[src/rtl/s510_timing_sequencer_pkg.sv]
// Shared types and compare constants for the s510 timing sequencer.
package s510_timing_pkg;

    typedef enum logic [1:0] {
        StOff = 2'b00,
        StArm = 2'b01,
        StRun = 2'b10
    } state_e;

    localparam int unsigned CNT_W_DEF  = 10;
    localparam int unsigned PCNT_W_DEF = 8;

    localparam int unsigned CNT_10  = 10;
    localparam int unsigned CNT_13  = 13;
    localparam int unsigned CNT_21  = 21;
    localparam int unsigned CNT_44  = 44;
    localparam int unsigned CNT_45  = 45;
    localparam int unsigned CNT_261 = 261;
    localparam int unsigned CNT_272 = 272;
    localparam int unsigned CNT_283 = 283;
    localparam int unsigned CNT_284 = 284;
    localparam int unsigned CNT_509 = 509;
    localparam int unsigned CNT_511 = 511;
    localparam int unsigned CNT_567 = 567;
    localparam int unsigned CNT_591 = 591;

    localparam int unsigned PCNT_6   = 6;
    localparam int unsigned PCNT_12  = 12;
    localparam int unsigned PCNT_17  = 17;
    localparam int unsigned PCNT_27  = 27;
    localparam int unsigned PCNT_241 = 241;

endpackage

[src/rtl/s510_timing_sequencer_counter.sv]
// Clearable up-counter with wrap detect; forced to zero whenever run is low.
module timing_counter #(
    parameter int unsigned W = 8
) (
    input  logic         CK,
    input  logic         RST,
    input  logic         run,
    input  logic         clr,
    input  logic         inc,
    output logic [W-1:0] val,
    output logic         wrap
);

    logic [W-1:0] r_val;
    logic [W-1:0] w_val_nxt;

    // A clear in the same cycle suppresses the wrap, so wrap only fires on a real rollover.
    always_comb begin
        w_val_nxt = r_val;
        wrap      = 1'b0;
        if (!run || clr) begin
            w_val_nxt = '0;
        end else if (inc) begin
            w_val_nxt = r_val + 1'b1;
            wrap      = &r_val;
        end
    end

    always_ff @(posedge CK or posedge RST) begin
        if (RST) begin
            r_val <= '0;
        end else begin
            r_val <= w_val_nxt;
        end
    end

    assign val = r_val;

endmodule

[src/rtl/s510_timing_sequencer.sv]
// Line/pixel counter sequencer with compare strobes, run-control FSM and sticky wrap error.
module s510_timing_sequencer
    import s510_timing_pkg::*;
#(
    parameter int unsigned CNT_W  = CNT_W_DEF,
    parameter int unsigned PCNT_W = PCNT_W_DEF
) (
    input  logic              CK,
    input  logic              RST,
    input  logic              en,
    input  logic              csm,
    input  logic              pc,
    input  logic              pclr,
    input  logic              cclr,
    input  logic              err_clr,
    output logic              cnt10,
    output logic              cnt13,
    output logic              cnt21,
    output logic              cnt44,
    output logic              cnt45,
    output logic              cnt261,
    output logic              cnt272,
    output logic              cnt283,
    output logic              cnt284,
    output logic              cnt509,
    output logic              cnt511,
    output logic              cnt567,
    output logic              cnt591,
    output logic              pcnt6,
    output logic              pcnt12,
    output logic              pcnt17,
    output logic              pcnt27,
    output logic              pcnt241,
    output logic [CNT_W-1:0]  cnt_val,
    output logic [PCNT_W-1:0] pcnt_val,
    output logic [1:0]        state,
    output logic              err
);

    state_e r_state;
    state_e w_state_nxt;
    logic   r_err;
    logic   w_run;
    logic   w_wrap_c;
    logic   w_wrap_p;

    always_comb begin
        w_state_nxt = r_state;
        unique case (r_state)
            StOff: if (en) w_state_nxt = StArm;
            StArm: begin
                if (!en) begin
                    w_state_nxt = StOff;
                end else if (csm) begin
                    w_state_nxt = StRun;
                end
            end
            StRun: if (!en) w_state_nxt = StOff;
            default: w_state_nxt = StOff;
        endcase
    end

    // Dropping en in RUN zeroes both counters on the same edge that leaves RUN.
    assign w_run = (r_state == StRun) && en;

    always_ff @(posedge CK or posedge RST) begin
        if (RST) begin
            r_state <= StOff;
            r_err   <= 1'b0;
        end else begin
            r_state <= w_state_nxt;
            if (w_wrap_c || w_wrap_p) begin
                r_err <= 1'b1;
            end else if (err_clr) begin
                r_err <= 1'b0;
            end
        end
    end

    timing_counter #(
        .W (CNT_W)
    ) u_line_cnt (
        .CK   (CK),
        .RST  (RST),
        .run  (w_run),
        .clr  (cclr),
        .inc  (1'b1),
        .val  (cnt_val),
        .wrap (w_wrap_c)
    );

    timing_counter #(
        .W (PCNT_W)
    ) u_pix_cnt (
        .CK   (CK),
        .RST  (RST),
        .run  (w_run),
        .clr  (pclr),
        .inc  (pc),
        .val  (pcnt_val),
        .wrap (w_wrap_p)
    );

    assign cnt10   = (cnt_val == CNT_W'(CNT_10));
    assign cnt13   = (cnt_val == CNT_W'(CNT_13));
    assign cnt21   = (cnt_val == CNT_W'(CNT_21));
    assign cnt44   = (cnt_val == CNT_W'(CNT_44));
    assign cnt45   = (cnt_val == CNT_W'(CNT_45));
    assign cnt261  = (cnt_val == CNT_W'(CNT_261));
    assign cnt272  = (cnt_val == CNT_W'(CNT_272));
    assign cnt283  = (cnt_val == CNT_W'(CNT_283));
    assign cnt284  = (cnt_val == CNT_W'(CNT_284));
    assign cnt509  = (cnt_val == CNT_W'(CNT_509));
    assign cnt511  = (cnt_val == CNT_W'(CNT_511));
    assign cnt567  = (cnt_val == CNT_W'(CNT_567));
    assign cnt591  = (cnt_val == CNT_W'(CNT_591));

    assign pcnt6   = (pcnt_val == PCNT_W'(PCNT_6));
    assign pcnt12  = (pcnt_val == PCNT_W'(PCNT_12));
    assign pcnt17  = (pcnt_val == PCNT_W'(PCNT_17));
    assign pcnt27  = (pcnt_val == PCNT_W'(PCNT_27));
    assign pcnt241 = (pcnt_val == PCNT_W'(PCNT_241));

    assign state = r_state;
    assign err   = r_err;

endmodule

[config.mk]
export PLATFORM = ihp-sg13g2
export DESIGN_NAME = s510_timing_sequencer
export DESIGN_NICKNAME = d
export VERILOG_FILES = /design/src/rtl/s510_timing_sequencer_pkg.sv /design/src/rtl/s510_timing_sequencer_counter.sv /design/src/rtl/s510_timing_sequencer.sv
export SDC_FILE = /design/constraint.sdc
export NUM_CORES = 1
export LEC_CHECK = 0
export BUFFER_PORTS_ARGS = -buffer_cell sg13g2_buf_2
export CAP_MARGIN = 20
export CORE_UTILIZATION = 51
export DETAILED_ROUTE_END_ITERATION = 8
export GPL_ROUTABILITY_DRIVEN = 0
export PLACE_DENSITY = 0.92
export SYNTH_ARGS = -nofsm -noshare
export SYNTH_HDL_FRONTEND = slang
export SYNTH_SLANG_ARGS = --single-unit
[constraint.sdc]
create_clock -name CK -period 1.2 [get_ports CK]
set_clock_uncertainty 0.05 [all_clocks]
set_input_delay 0.06 -clock CK [delete_from_list [all_inputs] [get_ports CK]]
set_output_delay 0.06 -clock CK [all_outputs]
set_load 0.01 [all_outputs]
==> Flow_metrics.wiki, run 1 <==
{| class="wikitable"
! Metric !! Value
|-
| Run status || completed
|-
| Count of final max-slew check failures || 0
|-
| Highest routing layer actually used || Metal4
|-
| Die Area || 10300 um^2
|-
| Overflow after GRT || 0
|-
| Achievable clock frequency || 844 MHz
|-
| Hold Violations, Final || 0
|-
| Number of fill cells in the layout || 201
|-
| Number of top-level pins || 47
|-
| Total clock buffers created by CTS || 5
|-
| Post-CTS clock slew at the launch and capture registers of the worst setup and hold paths || 0.07 ns
|-
| Netlist area before placement || 2240 um^2
|-
| Headroom to the max-slew limit || 91.4%
|-
| Via total after detailed routing || 1353
|-
| Length of routed Metal4 wiring || 370 um
|-
| Required @ worst endpoint || 1.09 ns
|-
| Period utilisation layout || 98.7%
|-
| Final standard cell utilization of the core || 69.0%
|-
| Crit path capture type || primary output
|-
| Maximum number of pins on one net before global-route repair || 9
|-
| Number of DRC markers after the initial detailed-route iteration || 82
|-
| Count of buffers inserted at the top-level ports || 46
|-
| Number of H-tree branching levels || 2
|-
| Arrival time of the worst setup path || 1.07 ns
|-
| Max-fanout violation count || 0
|-
| Number of antenna cells inserted || 0
|-
| Critical path start-end classification || reg -> out
|-
| Ys Warns || 1
|-
| Start of the worst register-to-register path || u_line_cnt.val[4]$_DFF_PP0_
|-
| Maximum count of clock buffers along a single path || 2
|-
| Post-DP HPWL || 3.98 mm
|-
| Tapcells inserted || 0
|-
| Number of global-route vias before repair || 1174
|-
| Area of combinational cells with multiple inputs || 1140 um^2
|-
| Setup repair after global routing missed its margin || true
|-
| Die height || 101 um
|-
| TritonCTS clock tree || done
|-
| Worst Hold Class || in -> reg
|-
| Largest voltage drop on the vdd net || 3750 uV
|-
| Transition time at the pin with the least slew margin || 0.214 ns
|-
| Metal2 WL || 3.19 mm
|-
| TritonCTS Sinks || 21
|-
| Hold_ws || 0.0276 ns
|-
| Sequential cell area || 1040 um^2
|-
| Post-route ant nets || 0
|-
| Count of cell types in the netlist || 22
|-
| Post-layout min period || 1.18 ns
|-
| Total Metal3 wirelength after detailed routing || 2.17 mm
|-
| Post-DR vias/cell || 6.21
|-
| Most common library cell in the layout ignoring fill and taps || buf_2
|-
| Wirelength, routed || 5.72 mm
|-
| Net count of the finished layout || 225
|-
| MaxCap Viol Count || 0
|-
| Root buffer selected by CTS || buf_2
|-
| Antenna violations before repair || 0
|-
| FP Rows || 17
|-
| Seq/Total Area, Yosys || 45.9%
|-
| Highest fanout seen on the critical path || 6
|-
| Leakage power || 100 nW
|-
| Post-Synthesis Net Count || 152
|-
| Total of flip-flops plus latches after synthesis || 21
|-
| Number of design rule violations left after detail routing || 0
|-
| Origin of the worst min-delay path || csm
|-
| Wire per inst || 26.3 um
|-
| Share of layout cells above drive strength 1 || 33.5%
|-
| Count of endpoints failing setup in the final report || 0
|-
| CORE AREA || 4230 um^2
|-
| Global-route total usage across every layer || 6.76%
|-
| Mapped Cells || 144
|-
| Clock latency on the worst-skew pair || 0.20 ns
|-
| Crit path launch type || flop
|-
| Leading cell types in the layout, fill and taps excluded || buf_2 (54), nor2_1 (25), buf_1 (21), dfrbpq_1 (15), nand2_1 (14)
|-
| Detailed-router iteration count before antenna repair || 4
|-
| Initial Util || 53.0%
|-
| Area delta synth->final || 30.1%
|-
| Worst Setup SP || u_line_cnt.val[4]$_DFF_PP0_
|-
| Syn Area/Cell || 15.5 um^2
|-
| Power density over cell area || 426 nW/um^2
|-
| Global-route wire length before repair || 7.75 mm
|-
| Die Wd || 101 um
|}
[critical path: stages (launching register included)]
cell	delay [ns]
dfrbpq_2	0.23
buf_8	0.09
nand4_1	0.16
or3_2	0.24
nor2_2	0.06
buf_2	0.09
[kinds of logic (layout without fill, tap and decap cells)]
kind of cell / Yosys count / after routing / synth area share, %
flip-flops: 21 / 21 / 45.9
AO/OA/AOI/OAI: 1 / 1 / 0.405
AND/OR/NAND/NOR: 94 / 94 / 37.3
buffers and inverters: 11 / 85 / 5.35
XOR/XNOR: 17 / 17 / 11.0
[cell usage after synthesis (all sizes together)]
| library cell | instances | area share [%] |
|---|---|---|
| o21ai | 1 | 0.41 |
| nor2b | 3 | 1.2 |
| nand4 | 5 | 2.4 |
| or2 | 4 | 1.6 |
| inv | 5 | 1.2 |
| xnor2 | 8 | 5.2 |
| nand3 | 8 | 3.2 |
| nor2 | 27 | 8.8 |
| nor4 | 9 | 4.4 |
| nand2b | 6 | 2.4 |
| and2 | 3 | 1.2 |
| xor2 | 9 | 5.8 |
| dfrbpq | 21 | 46 |
| nor3 | 10 | 4.4 |
| and4 | 2 | 1.3 |
| nand2 | 14 | 4.5 |
| buf | 6 | 4.1 |
| nand3b | 1 | 0.57 |
| or3 | 2 | 1.2 |
[flip-flops by register name, indices dropped and copies added, names as in the netlist]
| signal | count |
|---|---|
| u_line_cnt.val | 10 |
| err | 1 |
| state | 2 |
| u_pix_cnt.val | 8 |
[layout make-up]
| cell class | count | area share [%] |
|---|---|---|
| Clock buffer | 5 | 1.56 |
| Clock inverter | 3 | 0.560 |
| Inverter | 5 | 1.06 |
| Multi-Input combinational cell | 112 | 39.3 |
| Sequential cell | 21 | 35.7 |
| Timing Repair Buffer | 72 | 21.9 |
[power breakdown]
| part | internal [mW] | switching, mW | total [mW] |
|---|---|---|---|
| sequential | 0.944 | 0.00409 | 0.948 |
| clock | 0.0911 | 0.160 | 0.251 |
| combinational | 0.0200 | 0.0230 | 0.0430 |
[layer usage]
layer | vias to the layer above | global-route usage [%]
Metal1 | 644 | -
Metal2 | 646 | 20.4
Metal3 | 63 | 8.37
Metal4 | 0 | 0
Metal5 | - | 0
[final timing paths]
check                           slack, ns                      endpoint  cells past startpoint
worst max-delay path                 0.02                        cnt511                      5
worst min-delay path                 0.03          state[0]$_DFFE_PP0P_                      3
worst max register to register       0.06   u_line_cnt.val[9]$_DFF_PP0_                      6
worst min register to register       0.33  u_pix_cnt.val[7]$_DFFE_PP0P_                      2
max in group asynchronous            0.64  u_pix_cnt.val[3]$_DFFE_PP0P_                      3
min in group asynchronous            0.19   u_line_cnt.val[0]$_DFF_PP0_                      2
[stage by stage]
stage	setup slack [ns]	instances	power (mW)	TNS, ns	instance area, um^2
4_1_cts	0.000797	207	1.23	0	2760
2_1_floorplan	0.147	144	0.986	0	2240
3_3_place_gp	0.201	196	1.00	0	2650
6_report	0.0155	218	1.24	0	2910
5_1_grt	-0.0719	218	1.28	-0.512	2910
3_5_place_dp	0.168	196	1.01	0	2650
[repair_timing]
action	4_1_cts	5_1_grt
setup endpoints to repair	11	12
hold buffers	1	0
setup buffers	2	11
hold endpoints to repair	1	0
pin swaps	1	5
resized for setup	3	15
gates cloned	0	0
Note: power is estimated with default switching activity, not from simulation.
==> run 2, diff against run 1 <==
CORE_UTILIZATION = 52   (was 51)
SYNTH_HIERARCHICAL = 1   (was not set)
==> Flow_metrics.wiki, run 2 <==
{| class="wikitable"
! Metric !! Value
|-
| Overflow after GRT || 0
|-
| Final standard cell utilization of the core || 72.2%
|-
| Die Wd || 103 um
|-
| Post-detailed-placement cell area || 2930 um^2
|-
| Global-route total usage across every layer || 6.68%
|-
| Post-route ant nets || 0
|-
| Start of the worst register-to-register path || u_line_cnt/val[0]$_DFFE_PP0P_
|-
| Critical path start-end classification || reg -> out
|-
| Tapcells inserted || 0
|-
| Total of flip-flops plus latches after synthesis || 21
|-
| Leakage power || 91.9 nW
|-
| Maximum count of clock buffers along a single path || 2
|-
| Initial Util || 55.5%
|-
| FP Rows || 17
|-
| Fin Setup TNS || 0 ns
|-
| Largest voltage drop on the vdd net || 3430 uV
|-
| Wire per inst || 21.4 um
|-
| Run status || completed
|-
| Worst Hold Class || in -> reg
|-
| Worst hold endpoint || u_pix_cnt/val[0]$_DFFE_PP0P_
|-
| Worst Hold Path Cells || 3
|-
| Period utilisation layout || 95.1%
|-
| Clock latency on the worst-skew pair || 0.19 ns
|-
| Number of H-tree branching levels || 2
|-
| Top cell types by occurrence after synthesis || dfrbpq_1 (21), nor2_1 (21), inv_1 (15)
|-
| Setup repair after global routing missed its margin || true
|-
| Post-CTS clock slew at the launch and capture registers of the worst setup and hold paths || 0.07 ns
|-
| Area delta synth->final || 30.0%
|-
| Root buffer selected by CTS || buf_2
|-
| Crit path capture type || primary output
|-
| Headroom to the max-slew limit || 90.5%
|-
| Terminus of the critical flop-to-flop path || u_line_cnt/val[4]$_DFFE_PP0P_
|-
| Maximum number of pins on one net before global-route repair || 9
|-
| Die Area || 10600 um^2
|-
| Seq/Total Area, Yosys || 42.6%
|-
| Number of top-level pins || 47
|-
| Origin of the worst min-delay path || pc
|-
| Mapped Cells || 162
|-
| Hold Violations, Final || 0
|-
| Post-DP HPWL || 4.00 mm
|-
| Required @ worst endpoint || 1.09 ns
|-
| Largest register FFs || 10
|-
| Worst setup slack after layout || 0.0591 ns
|-
| Synth Flop Type || dfrbpq_1
|-
| Sum of internal, switching and leakage power || 1.23 mW
|-
| Count of endpoints failing setup in the final report || 0
|-
| Achievable clock frequency || 877 MHz
|-
| Leading cell types in the layout, fill and taps excluded || buf_2 (57), nor2_1 (21), inv_1 (18), dfrbpq_1 (16), buf_1 (15)
|-
| Detailed-router iteration count before antenna repair || 4
|-
| Synth top area cells || dfrbpq_1 (43%), nor2_1 (6.3%), inv_1 (3.4%)
|-
| Ys Warns || 5
|-
| Hold_ws || 0.0241 ns
|-
| Transition time at the pin with the least slew margin || 0.239 ns
|-
| Netlist area before placement || 2410 um^2
|-
| Post-layout min period || 1.14 ns
|-
| CORE AREA || 4350 um^2
|-
| Count of final max-slew check failures || 0
|-
| Power density over cell area || 392 nW/um^2
|-
| Biggest area consumer among synthesized cells || dfrbpq_1
|-
| Share of the synthesized area in the top cell type || 42.6%
|-
| Die height || 103 um
|-
| Syn Area/Cell || 14.9 um^2
|-
| Net count of the finished layout || 247
|-
| Reg2reg setup slack || 0.11 ns
|-
| Arrival time of the worst setup path || 1.03 ns
|-
| Share of layout cells above drive strength 1 || 32.1%
|-
| Number of design rule violations left after detail routing || 0
|-
| TritonCTS clock tree || done
|-
| Crit path launch type || flop
|-
| Post-DR vias/cell || 5.63
|-
| Cell count after placement || 225
|-
| TritonCTS Sinks || 21
|-
| Worst slack, placed || 0.147 ns
|-
| Count of buffers inserted at the top-level ports || 46
|-
| Area of all placed cells without fillers || 3140 um^2
|-
| Number of antenna cells inserted || 0
|-
| Global-route wire length before repair || 8.13 mm
|-
| Via total after detailed routing || 1352
|-
| R2r worst-path depth || 5
|-
| Antenna violations before repair || 0
|-
| Wirelength, routed || 5.13 mm
|-
| Most common library cell in the layout ignoring fill and taps || buf_2
|-
| Post-layout instance count excluding filler cells || 240
|-
| Count of cell types in the netlist || 28
|-
| MaxCap Viol Count || 0
|-
| Number of global-route vias before repair || 1317
|-
| Number of DRC markers after the initial detailed-route iteration || 109
|-
| Max-fanout violation count || 0
|-
| Total clock buffers created by CTS || 5
|-
| Highest fanout seen on the critical path || 3
|}
[run 2: how the worst max path moves through the flow]
stage	start	slack (ns)	endpoint
2_1_floorplan	u_line_cnt/val[2]$_DFFE_PP0P_	0.16	err$_DFFE_PP0P_
3_3_place_gp	state[1]$_DFFE_PP0P_	0.16	err$_DFFE_PP0P_
5_1_grt	u_pix_cnt/val[0]$_DFFE_PP0P_	-0.04	pcnt27
6_report	u_line_cnt/val[5]$_DFFE_PP0P_	0.06	cnt272
3_5_place_dp	u_line_cnt/val[2]$_DFFE_PP0P_	0.15	u_line_cnt/val[4]$_DFFE_PP0P_
4_1_cts	u_line_cnt/val[4]$_DFFE_PP0P_	0.005	cnt511
[run 2: cell type report]
| type | instances | area, um^2 |
|---|---|---|
| clock buffer | 5 | 45.4 |
| clock inverter | 3 | 16.3 |
| fill | 216 | 1210 |
| inverter | 15 | 81.6 |
| multi-input combinational | 121 | 1280 |
| sequential | 21 | 1040 |
| tie | 4 | 29.0 |
| timing repair buffer | 71 | 651 |
[run 2: layer usage]
metal,global-route usage [%],wire length [um],share of wire (%)
Metal2,19.1,3030,59
Metal3,9.03,1970,38
Metal4,0,131,2.6
Metal5,0,0,0
[run 2: logic make-up after synthesis]
kind of cell / after synthesis / share of synthesized area (%)
AOI/OAI and AO/OA: 14 / 5.26
other: 1 / 0.301
buffers and inverters: 19 / 5.56
and+or+nand+nor: 95 / 38.5
DFF: 21 / 42.6
muxes: 4 / 3.01
xor gates and xnor gates: 8 / 4.81
[run 2: repair_timing]
action / CTS / global route
setup endpoints to repair: 2 / 16
endpoints found under the hold margin: 2 / 0
pin swaps: 0 / 8
hold buffers: 2 / 0
setup buffers: 0 / 5
gates resized for setup: 2 / 17
[run 2: worst max-delay path: stages, from the launching register on]
cell,delay (ns)
dfrbpq_2,0.21
buf_8,0.08
nor4_2,0.21
nand2_2,0.13
nor4_2,0.10
buf_2,0.11
[run 2: where the power goes]
part | switching, mW | internal (mW)
Clock | 0.147 | 0.0908
Sequential | 0.00303 | 0.945
Combinational | 0.0240 | 0.0211
Total | 0.174 | 1.06
==> run 3, diff against run 2 <==
ABC_AREA = 1   (was not set)
CORE_UTILIZATION = 53   (was 52)
==> Flow_metrics.wiki, run 3 <==
{| class="wikitable"
! Metric !! Value
|-
| Die height || 105 um
|-
| Antenna violations before repair || 0
|-
| Initial Util || 54.8%
|-
| Sum of internal, switching and leakage power || 1.24 mW
|-
| Clock latency on the worst-skew pair || 0.19 ns
|-
| Cell count after placement || 269
|-
| MaxCap Viol Count || 0
|-
| Achievable clock frequency || 876 MHz
|-
| Relative contribution of the clock network to total power || 19.5%
|-
| Area of all placed cells without fillers || 3270 um^2
|-
| Maximum number of pins on one net before global-route repair || 9
|-
| Netlist area before placement || 2580 um^2
|-
| Overflow after GRT || 0
|-
| Required @ worst endpoint || 1.23 ns
|-
| Part of the power in combinational logic || 3.9%
|-
| Arrival time of the worst setup path || 1.17 ns
|-
| Net count of the finished layout || 293
|-
| Count of final max-slew check failures || 0
|-
| Highest fanout seen on the critical path || 4
|-
| Die Area || 11000 um^2
|-
| Tapcells inserted || 0
|-
| Wire per inst || 18.3 um
|-
| Dominant combinational cell family by area after synthesis || simple AND/OR/NAND/NOR gates
|-
| Post-route ant nets || 0
|-
| FP Rows || 18
|-
| Post-detailed-placement cell area || 3100 um^2
|-
| Count of cell types in the netlist || 21
|-
| Mapped Cells || 209
|-
| Ys Warns || 5
|-
| Headroom to the max-slew limit || 91.5%
|-
| Number of global-route vias before repair || 1369
|-
| Syn Area/Cell || 12.3 um^2
|-
| Power density over cell area || 379 nW/um^2
|-
| Largest voltage drop on the vdd net || 3400 uV
|-
| Area delta synth->final || 26.8%
|-
| Maximum count of clock buffers along a single path || 2
|-
| TritonCTS Sinks || 21
|-
| Final standard cell utilization of the core || 69.5%
|-
| Setup repair after global routing missed its margin || true
|-
| Number of antenna cells inserted || 0
|-
| Post-synthesis compound-gate area fraction || 5.99%
|-
| Period utilisation layout || 95.1%
|-
| Leading cell types in the layout, fill and taps excluded || buf_2 (54), nor2_1 (37), inv_1 (32), nand2_1 (25), dfrbpq_1 (19)
|-
| Critical path start-end classification || reg -> reg
|-
| Detailed-router iteration count before antenna repair || 4
|-
| Most common library cell in the layout ignoring fill and taps || buf_2
|-
| Worst setup slack after layout || 0.0582 ns
|-
| Synth Flop Type || dfrbpq_1
|-
| Share of layout cells above drive strength 1 || 30.4%
|-
| Wirelength, routed || 5.24 mm
|-
| Hold Violations, Final || 0
|-
| Worst slack, placed || 0.0648 ns
|-
| Crit path launch type || flop
|-
| Largest register FFs || 10
|-
| Post-layout min period || 1.14 ns
|-
| Leakage power || 103 nW
|-
| Root buffer selected by CTS || buf_2
|-
| Total of flip-flops plus latches after synthesis || 21
|-
| TritonCTS clock tree || done
|-
| Area share of and/or/nand/nor cells after synthesis || 45.4%
|-
| Internal power || 1.06 mW
|-
| Post-layout instance count excluding filler cells || 286
|-
| Via total after detailed routing || 1475
|-
| Switching Power || 0.180 mW
|-
| Worst Hold Class || in -> reg
|-
| Post-CTS clock slew at the launch and capture registers of the worst setup and hold paths || 0.07 ns
|-
| Number of design rule violations left after detail routing || 0
|-
| Run status || completed
|-
| Count of buffers inserted at the top-level ports || 46
|-
| Share of synthesized area spent on multiplexers || 0%
|-
| Post-DP HPWL || 4.28 mm
|-
| Proportion of total power due to net switching || 14.6%
|-
| Global-route wire length before repair || 8.18 mm
|-
| Seq/Total Area, Yosys || 39.9%
|-
| Synth top area cells || dfrbpq_1 (40%), nor2_1 (11%), nand2_1 (7.3%)
|-
| Total clock buffers created by CTS || 5
|-
| CORE AREA || 4700 um^2
|-
| Transition time at the pin with the least slew margin || 0.214 ns
|-
| Number of H-tree branching levels || 2
|-
| Post-DR vias/cell || 5.16
|-
| Synthesized-area fraction occupied by xor and xnor cells || 0%
|-
| Die Wd || 105 um
|-
| Number of DRC markers after the initial detailed-route iteration || 51
|-
| Most frequent cell after synthesis || nor2_1
|-
| Share of the synthesized area in the top cell type || 39.9%
|-
| Crit path capture type || flop
|-
| Count of endpoints failing setup in the final report || 0
|-
| Top cell types by occurrence after synthesis || nor2_1 (38), inv_1 (29), nand2_1 (26)
|-
| Number of top-level pins || 47
|-
| Biggest area consumer among synthesized cells || dfrbpq_1
|-
| Max-fanout violation count || 0
|-
| Sequential group share of total power || 76.5%
|-
| Global-route total usage across every layer || 6.64%
|}
run 3: changes by cell type after synthesis, sizes merged, moves of 6 or more:
cell | previous run | this run
nor4 | 10 | 0
inv | 15 | 36
nor2 | 21 | 47
or3 | 7 | 0
nor2b | 3 | 17
nand3 | 9 | 15
nand2 | 11 | 32
run 3: cell families (layout without fill, tap and decap cells):
| group | Yosys count | count (layout) |
|---|---|---|
| AOI/OAI and AO/OA | 17 | 17 |
| buffers and inverters | 36 | 107 |
| DFF | 21 | 21 |
| other | 1 | 7 |
| and+or+nand+nor | 134 | 134 |
run 3: layout make-up:
type / instances / area, um^2
fillers: 254 / 1440
multi-input cells: 151 / 1330
flip-flops and latches: 21 / 1030
repair buffers: 63 / 573
inverters: 36 / 216
tie cells: 7 / 50.8
clock buffers: 5 / 45.4
clock inverters: 3 / 16.3
run 3: worst paths after layout:
check	from	to	slack (ns)	depth (start not counted)
setup / recovery	u_line_cnt/val[1]$_DFFE_PP0P_	u_line_cnt/val[8]$_DFFE_PP0P_	0.06	8
hold / removal	pc	u_pix_cnt/val[0]$_DFFE_PP0P_	0.02	3
setup reg to reg	u_line_cnt/val[1]$_DFFE_PP0P_	u_line_cnt/val[8]$_DFFE_PP0P_	0.06	8
hold reg to reg	err$_DFFE_PP0P_	err$_DFFE_PP0P_	0.25	2
max in group asynchronous	RST	u_line_cnt/val[6]$_DFFE_PP0P_	0.73	3
min in group asynchronous	RST	err$_DFFE_PP0P_	0.08	2
run 3: worst max-delay path, stage by stage (launching register included):
cell and delay (ns):
dfrbpq_1 0.20, nand2_2 0.06, nor2_2 0.07, nand3_1 0.17, nor3_2 0.16, buf_2 0.12, and2_2 0.11, nor2_2 0.03
nor2_2 0.04
run 3: power by group through the flow:
stage | clock network [mW] | logic, mW | registers [mW]
floorplan | 0 | 0.0210 | 0.966
global placement | 0 | 0.0413 | 0.965
detailed placement | 0 | 0.0424 | 0.965
CTS | 0.248 | 0.0465 | 0.947
global route | 0.279 | 0.0546 | 0.945
finish | 0.242 | 0.0487 | 0.947
run 3: per-stage QoR:
stage	hold slack, ns	TNS (ns)
floorplan	0.0910	0
global placement	0.153	0
detailed placement	0.157	0
CTS	0.000817	0
global route	0.00905	-0.114
finish	0.0216	0
run 3: what timing repair did:
| item | CTS | global route |
|---|---|---|
| setup buffers | 0 | 6 |
| gates resized for setup | 0 | 8 |
| hold buffers | 2 | 1 |
| endpoints found under the setup margin | 0 | 11 |
| endpoints found under the hold margin | 2 | 1 |
run 3: layer usage:
metal	GRT usage [%]	wire length (um)
Metal5	0	0
Metal2	19.0	3110
Metal3	8.95	2020
Metal4	0	110
